<file path="src/rtl/unidad_writeback.sv">
// unidad_writeback: owns the register bank write port, merging ALU results with in-order variable-latency load returns
module unidad_writeback #(
  parameter int DEPTH = 4,
  parameter int STARVE_LIMIT = 3
) (
  input  logic        clk,
  input  logic        rst,
  input  logic        alu_valid,
  input  logic [4:0]  alu_rd,
  input  logic [31:0] alu_data,
  output logic        alu_ready,
  input  logic        ld_issue,
  input  logic [4:0]  ld_rd,
  output logic        ld_ready,
  input  logic        mem_valid,
  input  logic [31:0] mem_data,
  output logic        wb_we,
  output logic [4:0]  wb_rd,
  output logic [31:0] wb_data,
  output logic [31:0] pending_mask,
  output logic        resp_err
);
  localparam int PW = $clog2(DEPTH);
  localparam int CW = PW + 1;
  localparam int SW = $clog2(STARVE_LIMIT + 1);
  logic [4:0]       rd_q   [DEPTH];
  logic [31:0]      data_q [DEPTH];
  logic [DEPTH-1:0] filled;
  logic [PW-1:0]    hd, tl, fidx, idx;
  logic [CW-1:0]    cnt;
  logic [SW-1:0]    starve;
  logic             found, all_filled, load_req, alu_req, load_prio;
  logic             head_commit, alu_commit, issue_ok, head_wr;
  logic [31:0]      mask;
  // find the oldest unfilled entry and collect outstanding destinations
  always_comb begin
    found = 1'b0;
    fidx = '0;
    idx = '0;
    all_filled = 1'b1;
    mask = '0;
    for (int k = 0; k < DEPTH; k++) begin
      idx = hd + PW'(k);
      if (CW'(k) < cnt) begin
        if (!filled[idx]) begin
          all_filled = 1'b0;
          if (!found) begin
            found = 1'b1;
            fidx = idx;
          end
        end
        mask[rd_q[idx]] = 1'b1;
      end
    end
    mask = mask | (wb_we ? (32'd1 << wb_rd) : 32'd0);
    mask[0] = 1'b0;
  end
  assign pending_mask = mask;
  assign ld_ready = cnt < CW'(DEPTH);
  assign issue_ok = ld_issue && ld_ready;
  assign load_req = (cnt != '0) && filled[hd];
  assign alu_req = alu_valid && (alu_rd != 5'd0);
  assign load_prio = load_req && ((cnt == CW'(DEPTH) && all_filled) || starve >= SW'(STARVE_LIMIT));
  assign alu_ready = !(load_prio && alu_req);
  assign head_commit = load_req && (load_prio || !alu_req);
  assign alu_commit = alu_req && !head_commit;
  assign head_wr = head_commit && (rd_q[hd] != 5'd0);
  always_ff @(posedge clk or posedge rst) begin
    if (rst) begin
      hd <= '0;
      tl <= '0;
      cnt <= '0;
      filled <= '0;
      starve <= '0;
      resp_err <= 1'b0;
      wb_we <= 1'b0;
      wb_rd <= '0;
      wb_data <= '0;
    end else begin
      if (head_commit) hd <= hd + 1'b1;
      if (issue_ok) begin
        tl <= tl + 1'b1;
        filled[tl] <= 1'b0;
      end
      if (mem_valid && found) filled[fidx] <= 1'b1;
      if (mem_valid && !found) resp_err <= 1'b1;
      cnt <= cnt + CW'(issue_ok) - CW'(head_commit);
      starve <= (head_commit || !load_req) ? '0 : starve + SW'(starve != '1);
      wb_we <= head_wr || alu_commit;
      if (alu_commit) begin
        wb_rd <= alu_rd;
        wb_data <= alu_data;
      end else if (head_wr) begin
        wb_rd <= rd_q[hd];
        wb_data <= data_q[hd];
      end
    end
  end
  // payload storage needs no reset: validity lives in cnt/filled
  always_ff @(posedge clk) begin
    if (issue_ok) rd_q[tl] <= ld_rd;
    if (mem_valid && found) data_q[fidx] <= mem_data;
  end
endmodule
</file>
<file path="config.mk">
export PLATFORM = ihp-sg13g2
export DESIGN_NAME = unidad_writeback
export DESIGN_NICKNAME = d
export VERILOG_FILES = /design/src/rtl/unidad_writeback.sv
export SDC_FILE = /design/constraint.sdc
export NUM_CORES = 1
export LEC_CHECK = 0
export BUFFER_PORTS_ARGS = -buffer_cell sg13g2_buf_2
export CAP_MARGIN = 5
export CORE_MARGIN = 20
export CORE_UTILIZATION = 55
export DETAILED_ROUTE_END_ITERATION = 6
export PLACE_DENSITY = 0.78
export SYNTH_ARGS = -nofsm -noshare
export SYNTH_HDL_FRONTEND = slang
export SYNTH_SLANG_ARGS = --single-unit
</file>
<file path="constraint.sdc">
create_clock -name clk -period 1.99 [get_ports clk]
set_clock_uncertainty 0.15 [all_clocks]
set_input_delay 0.2985 -clock clk [delete_from_list [all_inputs] [get_ports clk]]
set_output_delay 0.2985 -clock clk [all_outputs]
set_load 0.01 [all_outputs]
</file>
Yosys cells after proc, flatten, opt, wreduce, memory -nomap -nowiden --
Memory sizes are Yosys's and may differ from the RTL's. Cells that the tools add are included.
Storage, ports and cells: memories 2, output and inout port bits 73, ROM bits 0, RAM bits 148, input port bits 79, logic and storage cells 143, bits in registers 52, bits in latches 0
Operators by class: shifts and indexed selects 1, multiplexer cells 63, equality and inequality tests 2, add/subtract/negate cells 7, bitwise operators 7, divide/modulo/power cells 0, order comparisons 22, reductions and logical operators 30, multiply operators 0
Memories:
- data_q | words 4, bits a word 32, read ports 1, clocked after Yosys merged registers in 0, write ports 1, line 27 | logic [31:0] data_q [DEPTH];
- rd_q | words 4, bits a word 5, read ports 4, clocked after Yosys merged registers in 0, write ports 1, line 26 | logic [4:0] rd_q [DEPTH];
Operators by type and width (count):
- $mux 32 | 7
- $or 32x32->32 | 4
- $shl 1x5->32 const A | 1
- $mux 1 | 30
- $lt 5x6->1 const B | 4
- $mux 2 | 12
- $demux 1 s5 | 4
- $ge 5x1->1 const B | 4
- $lt 2x3->1 const B | 6
- $logic_and 1x1->1 | 17
- $mux 5 | 2
- $reduce_bool 5->1 | 2
- $bmux 1 s2 | 4
- $mux 4 | 2
- $lt 1x3->1 const A | 2
- $lt 2x3->1 const A | 2
- $logic_not 1->1 | 5
- $add 2x1->2 const B | 2
- $add 2x2->2 const B | 2
- $and 4x4->4 | 1
- $demux 1 s2 | 2
- $ge 2x1->1 const B | 2
- $logic_or 1x1->1 | 4
- $not 4->4 | 1
- other kinds (10) | 10

Longest topological paths before layout --
Gate-level depths: netlist of run 1.
depth after elaboration 19, depth in mapped cells 12, mapped depth without buffers 7

Least setup slack after synthesis of run 1 --
No wires, ideal clock.
kind reg-to-output, from reg hd[0], to out pending_mask[25], data required time 1.541 ns, arrival time 1.389 ns, cell stages (with the launch flop) 12, buffers on the path 5, setup slack 0.153 ns, cell sequence dfrbpq_1 -> buf_8 -> buf_8 -> buf_8 -> buf_2 -> mux2_1 -> mux2_1 -> nor2b_1 -> nor2b_1 -> buf_1 -> a22oi_1 -> nand3_1
Between the ends: longest elaborated chain between the ends 13, elaborated cells on any way between the ends 32, those cells by class add/sub: 3; order compare: 8; mux: 12; bitwise: 4; reduce/logical: 4; memory: 1
Ends and longest elaborated chain:
- start: declaration | line 29 | logic [PW-1:0] hd, tl, fidx, idx;
- start signal: assignment | line 80 | if (head_commit) hd <= hd + 1'b1;
- $add 2x1->2 or $mem_v2 4x5 (tied branches)
- $mem_v2 4x5 *
- $lt 5x6->1 (not written as such) (tied with other cells) | line 52 | mask[rd_q[idx]] = 1'b1;
- $logic_and 1x1->1 (not written as such) or $mux 1 (tied branches) | line 52
- $mux 1 (not written as such) or $demux 1 s5 (tied branches) | line 52
- $demux 1 s5 or $mux 32 (tied branches) | line 52, 44
- $or 32x32->32 (no source line)
- $mux 32 | line 44 | if (CW'(k) < cnt) begin
- $or 32x32->32 (no source line)
- $mux 32 | line 44
- $or 32x32->32 (no source line)
- $mux 32 * | line 44
- $or 32x32->32 * | line 55 | mask = mask | (wb_we ? (32'd1 << wb_rd) : 32'd0);
- end: declaration | line 20 | output logic [31:0] pending_mask,
Every way passes the cells marked *; elsewhere a longest branch is shown, timed or not.

Worst setup path after layout of run 1 --
from reg hd[0], to out pending_mask[15]
Same word-level chain as after synthesis.

==> qor.txt, run 1 <==
Number of inserted diodes -> 0
Area share of xor/xnor cells in the synthesized design -> 0.584%
Final weighted congestion in routability-driven placement -> 0.532
Total DRC errors in the routed layout -> 0
First-iteration detailed-routing DRC count -> 581
DP Cell Count -> 1234
Placement-stage cell area -> 0.0227 mm2
Wire length of the first global-routing pass -> 64.1 mm
Nature of the critical path startpoint -> register
Pre-CTS setup slack -> -112 ps
Clk Latency, worst-skew pair -> 370 ps
Crit path setup slack, layout -> -108 ps
TritonCTS clock tree -> built
Total Routing Usage GR -> 10.4%
Time the worst path needs with I/O delays and setup -> 2100 ps
Detailed-route vias per instance -> 6.10
WL final -> 43.1 mm
Remaining antenna violation count after routing -> 0
Cells after synthesis -> 901
Outcome -> finished with violations
Simple-gate portion of the synthesized area -> 9.28%
Layout Area Growth over Synthesis -> 34.4%
Number of warnings printed during yosys synthesis -> 1
Number of well-tap cells placed -> 0
Width of the die -> 230 um
Distinct cell type count of the synthesized netlist -> 36
Overall overflow remaining after global route -> 0
H-tree levels -> 5
Fill cells -> 1265
Number of buffers on the longest clock path -> 3
Required arrival time at the worst endpoint -> 1540 ps
Row count -> 49
Seq cells post-synth -> 200
Total via count in the routed design -> 8727
Transition time at the pin with the least slew margin -> 436 ps
Crit Reg-Reg Startpoint -> hd[0]
Final TNS setup -> -2600 ps
Placeable core region -> 0.0351 mm2
Unrepaired setup endpoints after global routing -> yes
Violations in the final reports -> max-fanout violations, negative setup slack
TritonCTS Buffers -> 49
Length of routed Metal4 wiring -> 1.53 mm
Final std cell area, no fill -> 0.0267 mm2
Worst max-slew margin expressed relative to the limit -> 82.6%
Portion of the post-synthesis area used by sequential elements -> 49.2%
Pins over their fanout limit -> 1
Largest net degree at the start of global routing -> 17
Clock transition at the register clock pins on the worst setup and hold paths after CTS -> 40 ps
Final-report setup violation count -> 62
Number of global-route vias before repair -> 9138
Post-Syn Area per Cell -> 22.1 um2
Post-synthesis cell area -> 0.0199 mm2
Final Max Tran Viols -> 0
Critical path capture point -> pending_mask[15]
Number of detailed-routing iterations run before antenna repair -> 5
Fraction of final layout cells sized beyond drive strength 1 -> 26.2%
I/O pin count -> 152
Crit path launch -> hd[0]
Worst reg2reg path endpoint -> data_q[2][9]
Die Span Y -> 230 um
Area enclosed by the die boundary -> 0.0530 mm2
Area fraction in compound gates after synthesis -> 4.74%
CP Data Arrival Time -> 1650 ps
Path depth of the worst reg2reg path -> 12
Max cap viols -> 0
Mux share of post-synthesis cell area -> 30.5%
Path class of the lowest-slack min-delay path -> input pin to register
Metal3 Routed Length -> 18.4 mm
Largest driver fanout on the critical path -> 7
Crit Path Class -> register to output pin
Highest achievable clock rate -> 0.477 GHz
Number of sinks handled by clock tree synthesis -> 200
Starting Density -> 56.7%
Hpwl dp -> 29.9 mm
Number of antenna violations at the first check in global routing -> 0
Count of final hold-check violations -> 0
PortBufs -> 150
WL per Instance -> 30.1 um
Routed Metal2 length -> 23.1 mm
FF-to-FF setup slack -> -20 ps
Kind of end point of the critical path -> output pin
Root buf cell -> sg13g2_buf_8
Count of placed standard cells in the final layout, fillers left out -> 1431
Main combinational cell family by area after synthesis -> multiplexers
Final cycle utilization of the critical path -> 105%
Final #Nets -> 1504
==> metrics by stage <==
step / hold slack [ps] / util (%)
3_3_place_gp: 125 / 64.6
2_1_floorplan: 122 / -
5_1_grt: 110 / 76.1
4_1_cts: 13.9 / 74.0
6_report: 123 / 76.1
3_5_place_dp: 135 / 64.6
==> layer usage <==
layer	vias up	global-route usage (%)	part of all wire (%)
Metal3	288	16.5	43
Metal2	4020	26.2	53
Metal1	4404	-	-
Metal4	15	0.0250	3.6
Metal5	-	0	0.26
==> cell usage in the layout, fill, tap and decap left out, types with 22 or more instances in the layout <==
cell type / instances
sg13g2_mux2_1: 239
sg13g2_buf_8: 77
sg13g2_nand2_1: 51
sg13g2_tiehi: 148
sg13g2_dlygate4sd3_1: 76
sg13g2_buf_1: 90
sg13g2_mux4_1: 39
sg13g2_buf_16: 22
sg13g2_nand3_1: 38
sg13g2_buf_2: 176
sg13g2_a22oi_1: 63
sg13g2_dfrbpq_1: 198
sg13g2_nor2_1: 23
==> cell families (layout without fill, tap and decap cells) <==
logic type | count (synthesis) | in the layout
other | 2 | 149
flip-flops | 200 | 200
multiplexers | 292 | 292
buffers and inverters | 97 | 480
AND/OR/NAND/NOR | 212 | 212
XOR/XNOR | 8 | 8
AO/OA/AOI/OAI | 90 | 90
==> flip-flops by register name (all words and copies together), names as in the netlist <==
name and count:
wb_data 32, rd_q 20, tl 2, resp_err 1, hd 2, starve 2, wb_we 1, wb_rd 5
data_q 128, filled 4, cnt 3
==> synth_stat cells <==
| library cell | count | area, um2 |
|---|---|---|
| sg13g2_xnor2_1 | 5 | 72.6 |
| sg13g2_or2_1 | 3 | 27.2 |
| sg13g2_buf_16 | 3 | 136 |
| sg13g2_nand4_1 | 2 | 21.8 |
| sg13g2_o21ai_1 | 18 | 163 |
| sg13g2_nor4_1 | 4 | 43.5 |
| sg13g2_nand2_1 | 56 | 406 |
| sg13g2_nor2_1 | 39 | 283 |
| sg13g2_nand2b_1 | 7 | 63.5 |
| sg13g2_nor3_1 | 16 | 145 |
| sg13g2_or4_1 | 1 | 14.5 |
| sg13g2_mux4_1 | 39 | 1490 |
| sg13g2_a21o_1 | 1 | 12.7 |
| sg13g2_nand3_1 | 38 | 345 |
| sg13g2_and2_1 | 15 | 136 |
| sg13g2_buf_1 | 39 | 283 |
| sg13g2_nor2_2 | 2 | 21.8 |
| sg13g2_nor4_2 | 1 | 21.8 |
| sg13g2_nand3b_1 | 2 | 25.4 |
| sg13g2_a22oi_1 | 63 | 683 |
| sg13g2_inv_1 | 20 | 109 |
| sg13g2_a21oi_1 | 6 | 54.4 |
| sg13g2_nor3_2 | 4 | 65.3 |
| sg13g2_buf_8 | 12 | 283 |
| sg13g2_buf_4 | 15 | 218 |
| sg13g2_a221oi_1 | 2 | 29.0 |
| sg13g2_and3_1 | 5 | 63.5 |
| sg13g2_nor2b_1 | 15 | 136 |
| sg13g2_dfrbpq_1 | 200 | 9800 |
| sg13g2_and4_1 | 1 | 14.5 |
| sg13g2_tiehi | 1 | 7.26 |
| sg13g2_or3_1 | 1 | 12.7 |
| sg13g2_tielo | 1 | 7.26 |
| sg13g2_mux2_1 | 253 | 4590 |
| sg13g2_buf_2 | 8 | 72.6 |
| sg13g2_xor2_1 | 3 | 43.5 |
==> worst max-delay path, cell delays in order (launching register included) <==
cell and delay [ps]:
sg13g2_dfrbpq_2 190, sg13g2_buf_8 90, sg13g2_buf_1 80, sg13g2_mux2_1 170, sg13g2_mux2_2 160, sg13g2_nor2b_2 100
sg13g2_and2_2 140, sg13g2_a22oi_1 100, sg13g2_nand3_1 130, sg13g2_buf_2 120
==> worst min-delay path by stage <==
stage / startpoint / to / slack (ps) / cells after the start
global route: ld_issue / cnt[2] / 110 / 4
CTS: mem_valid / resp_err / 10 / 3
floorplan: starve[0] / starve[0] / 120 / 1
finish: ld_issue / cnt[2] / 120 / 4
detailed placement: resp_err / resp_err / 140 / 1
global placement: resp_err / resp_err / 120 / 1
==> area by class of cell <==
| type | instances | area [um2] | area share, % |
|---|---|---|---|
| clock buffer | 49 | 1500 | 5.63 |
| clock inverter | 8 | 43.5 | 0.163 |
| inverter | 20 | 123 | 0.461 |
| multi-input combinational | 602 | 9220 | 34.5 |
| sequential | 200 | 9800 | 36.7 |
| tie | 149 | 1080 | 4.04 |
| timing repair buffer | 403 | 4960 | 18.6 |
==> repair_timing <==
item                       CTS  global route
cloned                       0             0
gates resized for setup     84            65
pin swaps                   31            43
hold buffers                75             1
setup buffers               25            41
hold endpoints to repair   181             1
setup endpoints to repair   40           176
Power of run 1 is left out: the tool's default activity adds up to more than one toggle a clock period on the data nets, which glitch-free logic cannot reach.
==> inputs of run 2 (changes only) <==
==> constraint.sdc (replaced) <==
create_clock -name clk -period 2.4 [get_ports clk]
set_clock_uncertainty 0.15 [all_clocks]
set_input_delay 0.36 -clock clk [delete_from_list [all_inputs] [get_ports clk]]
set_output_delay 0.36 -clock clk [all_outputs]
set_load 0.01 [all_outputs]
==> run 2 against run 1 <==
Via count down 7.7%. Non-clock buffer count decreased by 128. Die area unchanged. Design area is 9.1% lower. Setup slack improved by 190 ps. The flow finishes with violations (max-fanout violations). Count of clock-buffer cells in the layout is the same. Critical path type unchanged.
==> qor.txt, run 2 (synthesis results as in run 1) <==
Total via count in the routed design -> 8057 (-7.7%)
Root buf cell -> sg13g2_buf_8
Pins over their fanout limit -> 1 (unchanged)
Remaining antenna violation count after routing -> 0 (unchanged)
Placeable core region -> 0.0351 mm2 (unchanged)
Metal3 global-route usage -> 16.0% (-0.48 points)
Count of placed standard cells in the final layout, fillers left out -> 1303 (-8.9%)
CP Data Arrival Time -> 1800 ps (+150 ps)
Routed Metal2 length -> 20.1 mm (-13%)
TritonCTS Buffers -> 49 (unchanged)
Kind of end point of the critical path -> output pin
Crit Path Class -> register to output pin
Die Span Y -> 230 um (unchanged)
Number of inserted diodes -> 0 (unchanged)
Number of buffers on the longest clock path -> 3 (unchanged)
Time the worst path needs with I/O delays and setup -> 2310 ps
Total Routing Usage GR -> 9.54% (-0.88 points)
Final cycle utilization of the critical path -> 96.5%
Count of final hold-check violations -> 0 (unchanged)
Path class of the lowest-slack min-delay path -> input pin to register
H-tree levels -> 5 (unchanged)
Most frequent cells in the layout -> sg13g2_mux2_1 (251), sg13g2_dfrbpq_1 (198), sg13g2_buf_2 (165), sg13g2_tiehi (148), sg13g2_buf_1 (68)
PortBufs -> 150 (unchanged)
Number of well-tap cells placed -> 0 (unchanged)
Starting Density -> 56.7% (unchanged)
Final weighted congestion in routability-driven placement -> 0.524 (-1.4%)
Overall overflow remaining after global route -> 0 (unchanged)
WL final -> 39.5 mm (-8.4%)
Final #Nets -> 1376 (-8.5%)
Fraction of final layout cells sized beyond drive strength 1 -> 19.0% (-7.2 points)
Width of the die -> 230 um (unchanged)
Number of global-route vias before repair -> 8514 (-6.8%)
Transition time at the pin with the least slew margin -> 423 ps (-13.4 ps)
Final-report setup violation count -> 0 (-100%)
I/O pin count -> 152 (unchanged)
Largest driver fanout on the critical path -> 8 (+1)
GR peak layer -> Metal2
Number of antenna violations at the first check in global routing -> 0 (unchanged)
Post-route core utilization -> 69.2% (-6.9 points)
Area enclosed by the die boundary -> 0.0530 mm2 (unchanged)
Outcome -> finished with violations
WL per Instance -> 30.3 um (+0.60%)
Number of sinks handled by clock tree synthesis -> 200 (unchanged)
Violations in the final reports -> max-fanout violations
Crit path launch -> hd[0]
Most common library cell in the layout ignoring fill and taps -> sg13g2_mux2_1
DP Cell Count -> 1202 (-2.6%)
Required arrival time at the worst endpoint -> 1890 ps (+350 ps)
Layout Area Growth over Synthesis -> 22.2%
Final hold slack -> 34.8 ps (-88.6 ps)
Final Max Tran Viols -> 0 (unchanged)
Largest net degree at the start of global routing -> 17 (unchanged)
Nature of the critical path startpoint -> register
Row count -> 49 (unchanged)
Total DRC errors in the routed layout -> 0 (unchanged)
Final TNS setup -> 0 ps (+2600 ps)
Global-route Metal2 utilization -> 22.6% (-3.6 points)
First-iteration detailed-routing DRC count -> 587 (+1.0%)
Crit Reg-Reg Startpoint -> hd[0]
Number of detailed-routing iterations run before antenna repair -> 4 (-1)
Highest achievable clock rate -> 0.432 GHz
Hpwl dp -> 29.8 mm (-0.20%)
Metal3 Routed Length -> 17.9 mm (-3.1%)
Largest register FFs -> 128 (unchanged)
Global routing Metal4 resource utilization -> 0.241% (+0.22 points)
Clock transition at the register clock pins on the worst setup and hold paths after CTS -> 30 ps (about the same)
Worst max-slew margin expressed relative to the limit -> 83.1% (+0.54 points)
Registers with the most flip-flops -> data_q (128), wb_data (32), rd_q (20)
Wire length of the first global-routing pass -> 58.6 mm (-8.6%)
Clk Latency, worst-skew pair -> 370 ps (about the same)
Max cap viols -> 0 (unchanged)
Detailed-route vias per instance -> 6.18 (+1.4%)
TritonCTS clock tree -> built
Register containing the most flip-flops in the final layout -> data_q
Length of routed Metal4 wiring -> 1.52 mm (-1.0%)
Min-Delay Startpoint -> alu_data[25]
-- run 2: worst paths after layout --
path	end	slack [ps]	cells after the start
hold reg to reg	resp_err	130	1
max in group asynchronous	wb_rd[2]	1320	4
setup reg to reg	data_q[0][16]	220	10
hold / removal	wb_data[25]	30	2
min in group asynchronous	wb_data[30]	260	2
setup / recovery	pending_mask[15]	90	9
-- run 2: layout make-up --
type / count / area, um2
Multi-Input combinational cell: 602 / 9040
Timing Repair Buffer: 275 / 2720
Clock inverter: 8 / 43.5
Tie cell: 149 / 1080
Fill cell: 1561 / 10800
Sequential cell: 200 / 9800
Inverter: 20 / 111
Clock buffer: 49 / 1500
-- run 2: what timing repair did --
action	CTS	global route
resized for setup	16	8
endpoints found under the hold margin	0	43
setup buffers	0	12
hold buffers	0	33
setup endpoints to repair	31	31
pin swaps	0	5
-- run 2: critical path: stages, from the launching register on --
cell	delay, ps
sg13g2_dfrbpq_2	200
sg13g2_buf_8	90
sg13g2_buf_1	130
sg13g2_mux2_1	200
sg13g2_mux2_1	150
sg13g2_nor2b_1	90
sg13g2_and2_1	200
sg13g2_a22oi_1	130
sg13g2_nand3_1	120
sg13g2_buf_2	110
-- run 2: per-layer routing --
| metal | share of wire (%) | vias to the layer above |
|---|---|---|
| Metal5 | 0.16 | - |
| Metal4 | 3.8 | 10 |
| Metal3 | 45 | 239 |
| Metal2 | 51 | 3673 |
| Metal1 | - | 4135 |
-- run 2: stage by stage --
step	instance area, um2	setup slack [ps]
2_1_floorplan	21000	501
3_3_place_gp	22000	262
3_5_place_dp	22000	215
4_1_cts	23600	8.36
5_1_grt	24300	-11.6
6_report	24300	85.0
Power of run 2 is left out for the same reason.
==> inputs of run 3 (changes only) <==
==> constraint.sdc (replaced) <==
create_clock -name clk -period 2.9 [get_ports clk]
set_clock_uncertainty 0.15 [all_clocks]
set_input_delay 0.435 -clock clk [delete_from_list [all_inputs] [get_ports clk]]
set_output_delay 0.435 -clock clk [all_outputs]
set_load 0.01 [all_outputs]
==> run 3 against run 2 <==
The flow still finishes with violations (max-fanout violations). Register-to-register slack better by 290 ps. First-iteration DRC count is 3.2% lower. Global-route usage is 0.35 points higher. Sequential cell count stayed put. Core utilization is 2.5 points lower. Worst hold slack better by 72 ps. Via count is 3.3% lower. Largest cell class unchanged.
==> qor.txt, run 3 (synthesis results as in run 1) <==
PortBufs -> 150 (unchanged)
Number of well-tap cells placed -> 0 (unchanged)
Crit path launch -> hd[1]
Crit path setup slack, layout -> 223 ps (+138 ps)
Detailed-route vias per instance -> 6.25 (+1.1%)
Number of inserted diodes -> 0 (unchanged)
Transition time at the pin with the least slew margin -> 607 ps (+184 ps)
Slowest-stage cell, CP -> sg13g2_nor2b_1
Placeable core region -> 0.0351 mm2 (unchanged)
First-iteration detailed-routing DRC count -> 568 (-3.2%)
Nature of the critical path startpoint -> register
Registers with the most flip-flops -> data_q (128), wb_data (32), rd_q (20)
Final TNS setup -> 0 ps (unchanged)
Final-report setup violation count -> 0 (unchanged)
Final Max Tran Viols -> 0 (unchanged)
Largest driver fanout on the critical path -> 8 (unchanged)
Area of all sequential standard cells -> 0.00980 mm2 (about the same)
Row count -> 49 (unchanged)
Critical path capture point -> pending_mask[13]
I/O pin count -> 152 (unchanged)
Count of final hold-check violations -> 0 (unchanged)
Area of the multi-input gates -> 0.00898 mm2 (-0.64%)
Worst stage delay on the critical path -> 400 ps (+200 ps)
Root buf cell -> sg13g2_buf_8
Final #Nets -> 1319 (-4.1%)
Starting Density -> 56.7% (unchanged)
TritonCTS clock tree -> built
Post-route core utilization -> 66.7% (-2.5 points)
Hold bufs inserted after CTS -> 0 (unchanged)
Violations in the final reports -> max-fanout violations
Path class of the lowest-slack min-delay path -> input pin to register
Largest net degree at the start of global routing -> 17 (unchanged)
FF-to-FF setup slack -> 510 ps (+290 ps)
Number of global-route vias before repair -> 8406 (-1.3%)
WL per Instance -> 31.7 um (+4.7%)
Remaining antenna violation count after routing -> 0 (unchanged)
DP Cell Count -> 1189 (-1.1%)
Max cap viols -> 0 (unchanged)
CP Data Arrival Time -> 2090 ps (+290 ps)
Highest achievable clock rate -> 0.374 GHz
Final cycle utilization of the critical path -> 92.3%
Most common library cell in the layout ignoring fill and taps -> sg13g2_mux2_1
Hpwl dp -> 30.3 mm (+1.6%)
Kind of end point of the critical path -> output pin
Total Routing Usage GR -> 9.89% (+0.35 points)
Die Span Y -> 230 um (unchanged)
WL final -> 39.5 mm (about the same)
TritonCTS Buffers -> 49 (unchanged)
Fraction of final layout cells sized beyond drive strength 1 -> 17.2% (-1.8 points)
Layout Area Growth over Synthesis -> 17.8%
Count of buffer and inverter cells on the critical path -> 3 (unchanged)
Time the worst path needs with I/O delays and setup -> 2680 ps
Worst reg2reg path endpoint -> data_q[1][0]
Critical path, cell by cell -> buf_1 -> buf_1 -> mux2_1 -> nor2b_1 -> nor2b_1 -> a22oi_1 -> nand3_1 -> buf_2
Count of placed standard cells in the final layout, fillers left out -> 1246 (-4.4%)
Final weighted congestion in routability-driven placement -> 0.530 (+1.1%)
Width of the die -> 230 um (unchanged)
Number of buffers on the longest clock path -> 3 (unchanged)
Total DRC errors in the routed layout -> 0 (unchanged)
Number of sinks handled by clock tree synthesis -> 200 (unchanged)
Outcome -> finished with violations
Area enclosed by the die boundary -> 0.0530 mm2 (unchanged)
Wire length of the first global-routing pass -> 60.4 mm (+3.0%)
Pre-CTS setup slack -> 518 ps (+303 ps)
WP depth -> 8 (-1)
Kind of cell with the highest combined delay on the critical path -> simple AND/OR/NAND/NOR gates
Crit Reg-Reg Startpoint -> hd[1]
Crit Path Class -> register to output pin
Unrepaired setup endpoints after global routing -> no
Number of antenna violations at the first check in global routing -> 0 (unchanged)
H-tree levels -> 5 (unchanged)
Clock transition at the register clock pins on the worst setup and hold paths after CTS -> 30 ps (about the same)
Worst max-slew margin expressed relative to the limit -> 75.8% (-7.3 points)
Most frequent cells in the layout -> sg13g2_mux2_1 (253), sg13g2_dfrbpq_1 (200), sg13g2_buf_2 (155), sg13g2_tiehi (148), sg13g2_a22oi_1 (63)
Overall overflow remaining after global route -> 0 (unchanged)
Setup bufs post-CTS -> 0 (unchanged)
Clk Latency, worst-skew pair -> 370 ps (about the same)
Required arrival time at the worst endpoint -> 2320 ps (+430 ps)
Register containing the most flip-flops in the final layout -> data_q
Pins over their fanout limit -> 1 (unchanged)
Fill cells -> 1561 (unchanged)
Number of detailed-routing iterations run before antenna repair -> 5 (+1)
Path depth of the worst reg2reg path -> 9 (-1)
Resized cells post-CTS -> 0 (-16)
Largest register FFs -> 128 (unchanged)
Total via count in the routed design -> 7788 (-3.3%)
run 3: worst register-to-register path: stages, from the launching register on:
cell and delay [ps]:
sg13g2_dfrbpq_1 320, sg13g2_buf_1 230, sg13g2_mux4_1 220, sg13g2_nor2_2 70, sg13g2_nor4_2 220, sg13g2_nand4_1 160
sg13g2_nand3_1 110, sg13g2_nand2b_1 250, sg13g2_buf_1 310, sg13g2_mux2_1 230
run 3: per-layer routing:
metal / up-vias / global-route usage, % / wire length [um]
Metal1: 4024 / - / -
Metal2: 3565 / 23.9 / 20300
Metal3: 197 / 16.2 / 17900
Metal4: 2 / 0.192 / 1260
Metal5: - / 0 / 3
run 3: stage by stage:
step | hold WS [ps] | instance area (um2)
2_1_floorplan | 122 | 21000
3_3_place_gp | 127 | 21900
3_5_place_dp | 130 | 21900
4_1_cts | 80.5 | 23400
5_1_grt | 67.3 | 23400
6_report | 107 | 23400
run 3: cell type report:
cell class                      count  share of cell area (%)
Sequential cell                   200                    41.8
Multi-Input combinational cell    602                    38.3
Timing Repair Buffer              218                    8.16
Clock buffer                       49                    6.42
Tie cell                          149                    4.61
Inverter                           20                   0.465
Clock inverter                      8                   0.186
run 3: worst min-delay path by stage:
stage | startpoint | to | cells past startpoint
global placement | resp_err | resp_err | 1
floorplan | starve[0] | starve[0] | 1
CTS | alu_data[22] | wb_data[22] | 2
finish | alu_data[2] | wb_data[2] | 2
detailed placement | resp_err | resp_err | 1
global route | alu_data[2] | wb_data[2] | 2
Power of run 3 is left out for the same reason.
